--- src/rtl/multicycle_sequencer.sv ---
// -----------------------------------------------------------------------------
// multicycle_sequencer
//
// Multi-cycle execution FSM for the Mini-MIPS core. Takes the decoded
// per-instruction control flags, latches them in DECODE, and walks each
// instruction through FETCH / DECODE / EXEC / MULT / MEM / WB. It also drives
// the PC/IR strobes, the register-file strobes, the data-memory strobes and the
// iterative multiplier handshake.
//
// Parameters:
//   MULT_CYCLES  cycles spent in MULT (>= 1)
//   MEM_TIMEOUT  MEM cycles without mem_ready before mem_err is raised (>= 1)
//   CNT_W        width of the performance counters
//
// Optional feature macro: PERF_COUNT_EN
//   defined   : cycle_count / retired_count are live counters
//   undefined : both ports are tied to zero and no counter is built
//
// Ports:
//   clk, rst           clock, synchronous active-high reset
//   halt_req, run      stop after current instruction / leave IDLE
//   dec_*              decoded instruction flags (sampled in DECODE only)
//   alu_zero           ALU zero flag (used in EXEC)
//   mem_ready          data-memory completion
//   state, busy        current state, state != IDLE
//   ir_write, pc_write, pc_src        fetch / PC control
//   reg_write, fp_reg_write, mem_to_reg register-file writeback control
//   mem_rd_en, mem_wr_en              data-memory strobes
//   mult_start, hilo_write            multiplier control
//   instr_done         one-cycle retire pulse
//   mem_err            sticky memory timeout flag
//   cycle_count, retired_count        performance counters
// -----------------------------------------------------------------------------
module multicycle_sequencer #(
   parameter int MULT_CYCLES = 4,
   parameter int MEM_TIMEOUT = 16,
   parameter int CNT_W       = 32
) (
   input  logic             clk,
   input  logic             rst,
   input  logic             halt_req,
   input  logic             run,
   input  logic             dec_regwrite,
   input  logic             dec_fpregwrite,
   input  logic             dec_memread,
   input  logic             dec_memwrite,
   input  logic             dec_jump,
   input  logic             dec_jal,
   input  logic             dec_jr,
   input  logic             dec_branch,
   input  logic             dec_bne,
   input  logic             dec_mult,
   input  logic             alu_zero,
   input  logic             mem_ready,
   output logic [2:0]       state,
   output logic             busy,
   output logic             ir_write,
   output logic             pc_write,
   output logic [1:0]       pc_src,
   output logic             reg_write,
   output logic             fp_reg_write,
   output logic             mem_to_reg,
   output logic             mem_rd_en,
   output logic             mem_wr_en,
   output logic             mult_start,
   output logic             hilo_write,
   output logic             instr_done,
   output logic             mem_err,
   output logic [CNT_W-1:0] cycle_count,
   output logic [CNT_W-1:0] retired_count
);

   localparam logic [2:0] S_IDLE   = 3'd0;
   localparam logic [2:0] S_FETCH  = 3'd1;
   localparam logic [2:0] S_DECODE = 3'd2;
   localparam logic [2:0] S_EXEC   = 3'd3;
   localparam logic [2:0] S_MULT   = 3'd4;
   localparam logic [2:0] S_MEM    = 3'd5;
   localparam logic [2:0] S_WB     = 3'd6;

   localparam int MC_W = (MULT_CYCLES > 1) ? $clog2(MULT_CYCLES) : 1;
   localparam int MT_W = (MEM_TIMEOUT > 1) ? $clog2(MEM_TIMEOUT) : 1;

   typedef struct packed {
      logic regwrite;
      logic fpregwrite;
      logic memread;
      logic memwrite;
      logic jump;
      logic jal;
      logic jr;
      logic branch;
      logic bne;
      logic mult;
   } flags_t;

   logic [2:0]      state_r;
   logic [2:0]      next_state_s;
   logic            done_s;
   flags_t          flags_r;
   flags_t          dec_flags_s;
   logic [MC_W-1:0] mult_cnt_r;
   logic            mult_first_r;
   logic [MT_W-1:0] mem_cnt_r;
   logic            mem_err_r;

   logic            jump_class_s;
   logic            branch_class_s;
   logic            mem_op_s;
   logic            wb_op_s;
   logic            mult_last_s;
   logic            mem_timeout_s;
   logic [2:0]      complete_next_s;

   assign dec_flags_s = '{regwrite:   dec_regwrite,
                          fpregwrite: dec_fpregwrite,
                          memread:    dec_memread,
                          memwrite:   dec_memwrite,
                          jump:       dec_jump,
                          jal:        dec_jal,
                          jr:         dec_jr,
                          branch:     dec_branch,
                          bne:        dec_bne,
                          mult:       dec_mult};

   assign jump_class_s    = flags_r.jump | flags_r.jal | flags_r.jr;
   assign branch_class_s  = flags_r.branch | flags_r.bne;
   assign mem_op_s        = flags_r.memread | flags_r.memwrite;
   assign wb_op_s         = flags_r.regwrite | flags_r.fpregwrite;
   assign mult_last_s     = (mult_cnt_r == {MC_W{1'b0}});
   assign mem_timeout_s   = (mem_cnt_r == MT_W'(MEM_TIMEOUT - 1));
   // A retiring instruction either parks in IDLE (halt requested) or fetches on.
   assign complete_next_s = halt_req ? S_IDLE : S_FETCH;

   assign state   = state_r;
   assign busy    = (state_r != S_IDLE);
   assign mem_err = mem_err_r;

   // State register.
   always_ff @(posedge clk) begin
      if (rst) begin
         state_r <= S_IDLE;
      end else begin
         state_r <= next_state_s;
      end
   end

   // Next-state and completion decode.
   always_comb begin
      next_state_s = state_r;
      done_s       = 1'b0;
      case (state_r)
         S_IDLE: begin
            // A latched memory error locks the sequencer until reset.
            if (run && !mem_err_r) begin
               next_state_s = S_FETCH;
            end else begin
               next_state_s = S_IDLE;
            end
         end
         S_FETCH:  next_state_s = S_DECODE;
         S_DECODE: next_state_s = S_EXEC;
         S_EXEC: begin
            if (jump_class_s || branch_class_s) begin
               done_s       = 1'b1;
               next_state_s = complete_next_s;
            end else if (flags_r.mult) begin
               next_state_s = S_MULT;
            end else if (mem_op_s) begin
               next_state_s = S_MEM;
            end else if (wb_op_s) begin
               next_state_s = S_WB;
            end else begin
               done_s       = 1'b1;
               next_state_s = complete_next_s;
            end
         end
         S_MULT: begin
            if (mult_last_s) begin
               done_s       = 1'b1;
               next_state_s = complete_next_s;
            end else begin
               next_state_s = S_MULT;
            end
         end
         S_MEM: begin
            if (mem_ready) begin
               if (flags_r.memread) begin
                  next_state_s = S_WB;
               end else begin
                  done_s       = 1'b1;
                  next_state_s = complete_next_s;
               end
            end else if (mem_timeout_s) begin
               // Abandon the access: no retire pulse.
               next_state_s = S_IDLE;
            end else begin
               next_state_s = S_MEM;
            end
         end
         S_WB: begin
            done_s       = 1'b1;
            next_state_s = complete_next_s;
         end
         default: next_state_s = S_IDLE;
      endcase
   end

   // Output decode from state, latched flags and the handshake inputs.
   always_comb begin
      ir_write     = 1'b0;
      pc_write     = 1'b0;
      pc_src       = 2'b00;
      reg_write    = 1'b0;
      fp_reg_write = 1'b0;
      mem_to_reg   = 1'b0;
      mem_rd_en    = 1'b0;
      mem_wr_en    = 1'b0;
      mult_start   = 1'b0;
      hilo_write   = 1'b0;
      instr_done   = done_s;
      case (state_r)
         S_FETCH: begin
            ir_write = 1'b1;
            pc_write = 1'b1;
            pc_src   = 2'b00;
         end
         S_EXEC: begin
            if (jump_class_s) begin
               pc_write  = 1'b1;
               pc_src    = (flags_r.jump || flags_r.jal) ? 2'b01 : 2'b10;
               reg_write = flags_r.jal;
            end else if (branch_class_s) begin
               pc_src   = 2'b11;
               pc_write = (flags_r.branch & alu_zero) | (flags_r.bne & ~alu_zero);
            end else begin
               pc_write = 1'b0;
            end
         end
         S_MULT: begin
            mult_start = mult_first_r;
            hilo_write = mult_last_s;
         end
         S_MEM: begin
            // Read wins; the write strobe is never raised alongside it.
            mem_rd_en  = flags_r.memread;
            mem_wr_en  = flags_r.memwrite & ~flags_r.memread;
            mem_to_reg = flags_r.memread;
         end
         S_WB: begin
            reg_write    = flags_r.regwrite;
            fp_reg_write = flags_r.fpregwrite;
            mem_to_reg   = flags_r.memread;
         end
         default: begin
            ir_write = 1'b0;
         end
      endcase
   end

   // Capture the decoded flags once per instruction.
   always_ff @(posedge clk) begin
      if (rst) begin
         flags_r <= '0;
      end else if (state_r == S_DECODE) begin
         flags_r <= dec_flags_s;
      end else begin
         flags_r <= flags_r;
      end
   end

   // Multiplier cycle counter: loaded on MULT entry, counts down to zero.
   always_ff @(posedge clk) begin
      if (rst) begin
         mult_cnt_r   <= {MC_W{1'b0}};
         mult_first_r <= 1'b0;
      end else if (state_r == S_EXEC && next_state_s == S_MULT) begin
         mult_cnt_r   <= MC_W'(MULT_CYCLES - 1);
         mult_first_r <= 1'b1;
      end else if (state_r == S_MULT) begin
         mult_first_r <= 1'b0;
         if (!mult_last_s) begin
            mult_cnt_r <= mult_cnt_r - MC_W'(1);
         end else begin
            mult_cnt_r <= mult_cnt_r;
         end
      end else begin
         mult_cnt_r   <= mult_cnt_r;
         mult_first_r <= 1'b0;
      end
   end

   // MEM wait counter: counts cycles spent waiting, cleared outside MEM.
   always_ff @(posedge clk) begin
      if (rst) begin
         mem_cnt_r <= {MT_W{1'b0}};
      end else if (state_r == S_MEM) begin
         mem_cnt_r <= mem_cnt_r + MT_W'(1);
      end else begin
         mem_cnt_r <= {MT_W{1'b0}};
      end
   end

   // Sticky memory timeout flag.
   always_ff @(posedge clk) begin
      if (rst) begin
         mem_err_r <= 1'b0;
      end else if (state_r == S_MEM && !mem_ready && mem_timeout_s) begin
         mem_err_r <= 1'b1;
      end else begin
         mem_err_r <= mem_err_r;
      end
   end

`ifdef PERF_COUNT_EN
   logic [CNT_W-1:0] cycle_cnt_r;
   logic [CNT_W-1:0] retired_cnt_r;

   // Busy-cycle and retired-instruction counters, wrapping naturally.
   always_ff @(posedge clk) begin
      if (rst) begin
         cycle_cnt_r   <= {CNT_W{1'b0}};
         retired_cnt_r <= {CNT_W{1'b0}};
      end else begin
         cycle_cnt_r   <= busy   ? (cycle_cnt_r + CNT_W'(1))   : cycle_cnt_r;
         retired_cnt_r <= done_s ? (retired_cnt_r + CNT_W'(1)) : retired_cnt_r;
      end
   end

   assign cycle_count   = cycle_cnt_r;
   assign retired_count = retired_cnt_r;
`else
   assign cycle_count   = {CNT_W{1'b0}};
   assign retired_count = {CNT_W{1'b0}};
`endif

endmodule

--- config.mk ---
export PLATFORM = ihp-sg13g2
export DESIGN_NAME = multicycle_sequencer
export DESIGN_NICKNAME = d
export VERILOG_FILES = /design/src/rtl/multicycle_sequencer.sv
export SDC_FILE = /design/constraint.sdc
export NUM_CORES = 1
export LEC_CHECK = 0
export BUFFER_PORTS_ARGS = -buffer_cell sg13g2_buf_4
export CORE_ASPECT_RATIO = 1.25
export CORE_UTILIZATION = 40
export DETAILED_ROUTE_END_ITERATION = 10
export PLACE_DENSITY = 0.72
export SLEW_MARGIN = 15
export SYNTH_ARGS = -nofsm -noshare
export SYNTH_HDL_FRONTEND = slang
export SYNTH_SLANG_ARGS = --single-unit
--- constraint.sdc ---
create_clock -name clk -period 3.2 [get_ports clk]
set_input_delay 0.64 -clock clk [delete_from_list [all_inputs] [get_ports clk]]
set_output_delay 0.64 -clock clk [all_outputs]
set_load 0.01 [all_outputs]
==> results.toml, run 1 <==
[sta]
max_freq_mhz = 541
relSlewSlack_pct = 87.5
grt_setup_unrepaired = "false"
fin_crit_ns = 1.85
worst_slack_ns = 1.35
drv_fanout = 0
finalSetupViolCount = 0
slew_viol_final = 0
finalSetupTns_ns = 0
worst_pin_slew_ns = 0.313
whs_ns = 0.314
fin_skew_ns = 0.00307
hold_viol = 0
period_share_pct = 57.8

[worst_setup_path]
rrSetupSlack_ns = 1.72
crit_type = "reg -> out"
crit_end = "pc_src[1]"
r2r_end = "mult_cnt_r[1]"
worstPathRequired_ns = 2.56
critical-path-max-stage-delay_ns = 0.28
startpoint = "state[1]"
reg2reg_depth = 7
cp_cell_sequence = "buf_1 -> nand3b_1 -> nor3_1 -> buf_4"
path_max_fanout = 7
start_kind = "register"
critical_path_arrival_ns = 1.21
cp_slowest_cell = "nand3b_1"
r2r-start = "state[1]"
worst_setup_path_end_kind = "output port"

[pwr]
p_leak_nw = 217
intPower_mw = 0.487
switching_share_pct = 23.7
comb_power_share_pct = 20.1
p_sw_mw = 0.151
ir_worst_vdd_uv = 1570
power_density_nw_per_um2 = 189
p_seq_share_pct = 60.7
power_frac_clock_pct = 19.1

[synth]
postSynthCellCount = 216
syn_avg_cell_area_um2 = 12.7
synth_cell_types = 33
synth_top_cell_by_area = "dfrbpq_1"
synth_area_um2 = 2740
synth-seq-cells = 21
seq_area_frac_synth_pct = 37.6
synthFlopType = "dfrbpq_1"
yosysWarnings = 1
synthTopCellsByArea = "dfrbpq_1 (38%), buf_1 (18%), nand2_1 (7.2%)"
synth_top_cell_area_share_pct = 37.6

[layout]
layout_common_cells = "tielo (64), buf_4 (37), nand2_1 (27), dfrbpq_1 (21), tiehi (21)"
fin_area_um2 = 3370
syn2layout_area_growth_pct = 23.3
final_nets = 291
antenna_cells = 0
drive_gt1_share_pct = 14.9
stdcell_count = 276
fillers = 408
final_common_cell = "tielo"

[global_routing]
grt_pass1_vias = 1322
grt_max_degree = 9
grt_pass1_wl_um = 8770
grt_overflow_total = 0
grt_antenna_before_repair = 0
track_usage_pct = 5.84

[clock_network]
clk_pin_slew_ns = 0.05
clk_path_buf_depth = 2
cts.sink_count = 21
cts_resized = 0
post-cts-setup-buffers = 0
clockRootBuffer = "buf_4"
h-tree-depth = 2
cts_buffers = 5
cts_tree = "built"
hold_buffers = 0
clock_latency_ns = 0.19

[route]
drc = 0
route.vias.total = 1236
drtAntennaViolNets = 0
first_iter_violations = 136
first_pass_iters = 4
wirelength_um = 5860
wl_per_cell_um = 21.2
via_per_inst = 4.48

[placed_design]
gp_congestion = 0.564
place_area_um2 = 3280
hpwl_um = 5000
place_ws_ns = 1.42
placed_cells = 268
io_buffers = 32

[floorplanning]
taps = 0
die_y_um = 127
rows = 24
pin_count = 97
core_um2 = 6660
initial_core_util_pct = 41.1
die_area_um2 = 13900
die_w_um = 109

[job]
cap_violations = 0

[min_path]
whs_path_depth = 2
min_from = "flags_r[6]"
hold_class = "reg -> reg"

[outcome]
status = "finished, final reports clean"
-- Yosys cell counts (all sizes together), types with 3 or more instances --
library cell	n
a21oi	18
nor3	11
and2	5
inv	5
nand2b	4
or2	3
xor2	3
a221oi	3
nand2	27
nor2b	5
buf	70
o21ai	5
and3	4
nor2	17
dfrbpq	21
-- metal layers --
| metal | part of all wire, % | global-route usage [%] | vias up | routed length [µm] |
|---|---|---|---|---|
| Metal5 | 0 | 0 | - | 0 |
| Metal4 | 1.2 | 0 | 0 | 69 |
| Metal3 | 41 | 8.40 | 17 | 2430 |
| Metal2 | 57 | 16.2 | 525 | 3360 |
| Metal1 | - | - | 694 | - |
-- per-stage QoR --
step | utilization, % | power, mW
6_report | 50.6 | 0.639
3_3_place_gp | 49.3 | 0.516
4_1_cts | 50.6 | 0.641
5_1_grt | 50.6 | 0.672
2_1_floorplan | - | 0.496
3_5_place_dp | 49.3 | 0.518
-- final cells by class --
type	instances	area [µm²]	share of cell area, %
clock inverter	3	16.3	0.484
tie	85	617	18.3
clock buffer	5	72.6	2.15
timing repair buffer	39	515	15.3
sequential	21	1030	30.5
inverter	5	29.0	0.861
multi-input combinational	118	1090	32.4
-- how the worst min path moves through the flow --
| stage | endpoint | slack [ns] |
|---|---|---|
| after global routing | flags_r[6] | 0.33 |
| after detailed placement | flags_r[6] | 0.31 |
| after CTS | flags_r[6] | 0.32 |
| final | flags_r[6] | 0.31 |
| after floorplan | flags_r[5] | 0.29 |
| after global placement | flags_r[5] | 0.30 |
-- sequential cells by signal, summed over array words and instances (netlist names) --
name / cells
flags_r: 10
mem_cnt_r: 4
state: 3
mult_cnt_r: 2
mem_err: 1
mult_first_r: 1
-- critical path, delay by kind of cell, from the launching register on --
family / cells / cell delay [ns]
and+or+nand+nor: 2 / 0.46
DFF: 1 / 0.26
buffers and inverters: 2 / 0.31
-- cells by family after synthesis --
| kind of cell | synth area share, % |
|---|---|
| DFF | 37.6 |
| other | 0.531 |
| AOI/OAI and AO/OA | 10.1 |
| and+or+nand+nor | 27.8 |
| buffers and inverters | 21.9 |
| xor gates and xnor gates | 2.12 |
-- power groups by stage --
stage / Clock [mW] / Sequential (mW) / Combinational [mW]
finish: 0.122 / 0.388 / 0.129
global route: 0.136 / 0.390 / 0.146
CTS: 0.127 / 0.388 / 0.126
detailed placement: 0 / 0.392 / 0.126
global placement: 0 / 0.392 / 0.124
floorplan: 0 / 0.389 / 0.107
No activity file was read; power rests on OpenSTA's default activity.
==> inputs of run 2 (changes only) <==
Settings changed: ABC_AREA from default to 1, PLACE_DENSITY 0.72 to 0.76.
Clock period 3.2 ns to 1.5 ns, I/O delays scaled along.
==> run 2 against run 1 <==
- first-iteration DRC count is 68% lower
- final cell count is 2.2% higher
- clock power rose by 110%
- utilization rose by 2.8 points
- design area fell by 0.91%
- count of clock-buffer cells in the layout stayed put
- synthesized area fell by 4.1%
- routed wire length is 3.1% lower
==> results.toml, run 2 <==
[outcome]
status = "finished, final reports clean"

[sta]
finalSetupTns_ns = 0
period_share_pct = 91.6
slew_viol_final = 0
hold_viol = 0
grt_setup_unrepaired = "false"
finalSetupViolCount = 0
max_freq_mhz = 728
relSlewSlack_pct = 91.5
fin_crit_ns = 1.37
drv_fanout = 0
fin_skew_ns = 0.00566
worst_pin_slew_ns = 0.214

[min_path]
whs_path_depth = 2
whs_endpoint = "mult_cnt_r[0]"
hold_class = "in -> reg"
min_from = "rst"

[pwr]
power_frac_clock_pct = 19.5
p_leak_nw = 196
comb_power_share_pct = 18.8
switching_share_pct = 23.6
p_seq_share_pct = 61.7
intPower_mw = 1.03
power_density_nw_per_um2 = 403
ir_worst_vdd_uv = 3640
p_sw_mw = 0.318

[synth]
synth-xor-area-share_pct = 0.553
synth-seq-cells = 21
synthFlopType = "dfrbpq_1"
synthSimpleGateAreaFrac_pct = 24.1
seq_area_frac_synth_pct = 39.2
synth_top_cell_area_share_pct = 39.2
synth_top_cell_by_area = "dfrbpq_1"
synthTopCellsByArea = "dfrbpq_1 (39%), buf_1 (19%), a21oi_1 (6.2%)"
ys_top_cells_by_count = "buf_1 (67), dfrbpq_1 (21), nand2_1 (21)"
synth_cell_types = 25
yosysWarnings = 1
synth_compound_area_share_pct = 12.7
synth_comb_area_leader = "simple AND/OR/NAND/NOR gates"
yosysMostFrequentCell = "buf_1"
synth_mux_area_share_pct = 0
postSynthCellCount = 220
synth_area_um2 = 2620
syn_avg_cell_area_um2 = 11.9

[clock_network]
hold_buffers = 0
clockRootBuffer = "buf_4"
clock_latency_ns = 0.20
cts.sink_count = 21
h-tree-depth = 2
cts_buffers = 5
clk_pin_slew_ns = 0.04
cts_tree = "built"
post-cts-setup-buffers = 0
cts_resized = 0
clk_path_buf_depth = 2

[floorplanning]
taps = 0
core_um2 = 6260
initial_core_util_pct = 41.9
pin_count = 97
die_area_um2 = 13500
die_y_um = 126
rows = 23
die_w_um = 107

[layout]
fillers = 374
antenna_cells = 0
final_common_cell = "tielo"
layout_common_cells = "tielo (64), buf_4 (37), tiehi (21), nand2_1 (20), dfrbpq_1 (20)"
final_nets = 297
regMostFlops = "flags_r"
syn2layout_area_growth_pct = 27.4
drive_gt1_share_pct = 18.4
fin_util_pct = 53.4
largest_register_ffs = 10

[worst_setup_path]
crit_type = "reg -> out"
path_max_fanout = 5
start_kind = "register"
critPathTopFamily = "simple AND/OR/NAND/NOR gates"
critical-path-max-stage-delay_ns = 0.27
worstPathRequired_ns = 1.20
reg2reg_depth = 9
cp_num_buf_inv = 3
r2r-start = "state[2]"
worst_setup_path_end_kind = "output port"
critical_path_arrival_ns = 1.07
cp_cell_sequence = "inv_4 -> nor2_1 -> nand4_1 -> nand2_1 -> inv_1 -> o21ai_1 -> buf_4"
startpoint = "state[2]"
rrSetupSlack_ns = 0.29
cp_slowest_cell = "dfrbpq_1"
r2r_end = "mult_cnt_r[0]"

[global_routing]
grt_overflow_total = 0
grt_pass1_wl_um = 8300
track_usage_pct = 5.71
grt_pass1_vias = 1285
grt_antenna_before_repair = 0
grt_max_degree = 9

[route]
wl_per_cell_um = 20.1
route.vias.total = 1240
wirelength_um = 5680
drc = 0
via_per_inst = 4.40
first_pass_iters = 4
first_iter_violations = 43
drtAntennaViolNets = 0

[placed_design]
hpwl_um = 4900
gp_congestion = 0.563
io_buffers = 32

[job]
cap_violations = 0
## run 2: logic make-up (layout without fill, tap and decap cells)
family / count (synthesis) / in the layout
flops: 21 / 21
simple gates: 74 / 74
buf+inv: 86 / 65
compound gates: 36 / 36
other cells: 2 / 85
xor+xnor: 1 / 1
## run 2: cell type report
cell class	count	area [µm²]	area share, %
flip-flops and latches	21	1030	30.8
multi-input cells	111	982	29.4
tie cells	85	617	18.5
repair buffers	38	508	15.2
inverters	19	116	3.47
clock buffers	5	72.6	2.17
clock inverters	3	16.3	0.489
## run 2: metrics by stage
| stage | hold WS [ns] | total power [mW] | worst slack, ns | instance area (µm²) | cells |
|---|---|---|---|---|---|
| after floorplan | 0.246 | 1.03 | 0.421 | 3230 | 303 |
| after global placement | 0.261 | 1.08 | 0.294 | 3250 | 274 |
| after detailed placement | 0.267 | 1.08 | 0.281 | 3250 | 274 |
| after CTS | 0.253 | 1.35 | 0.0479 | 3340 | 282 |
| after global routing | 0.252 | 1.41 | 0.00646 | 3340 | 282 |
| final | 0.262 | 1.35 | 0.126 | 3340 | 282 |
## run 2: power by group through the flow
| stage | combinational [mW] | sequential [mW] | clock (mW) |
|---|---|---|---|
| 3_3_place_gp | 0.242 | 0.838 | 0 |
| 3_5_place_dp | 0.243 | 0.841 | 0 |
| 2_1_floorplan | 0.186 | 0.839 | 0 |
| 5_1_grt | 0.286 | 0.835 | 0.291 |
| 6_report | 0.253 | 0.832 | 0.262 |
| 4_1_cts | 0.245 | 0.831 | 0.272 |
## run 2: worst max-delay path by stage
stage,to,slack [ns],depth (start not counted)
after global routing,instr_done,0.006,7
after CTS,instr_done,0.05,8
after global placement,instr_done,0.29,8
after detailed placement,instr_done,0.28,8
final,instr_done,0.13,7
after floorplan,mult_cnt_r[0],0.42,9
## run 2: worst register-to-register path: cells and delay by family, from the launching register on
kind	cells	stage delay, ns
AND/OR/NAND/NOR	8	0.76
flip-flops	1	0.27
AO/OA/AOI/OAI	1	0.06
## run 2: routing by layer
layer   share of wire, %  vias up  track usage (%)  routed length (µm)
Metal5                 0        -                0                   0
Metal4               3.6        0            0.277                 203
Metal3                44       27             8.71                2520
Metal2                52      523             14.4                2950
Metal1                 -      690                -                   -
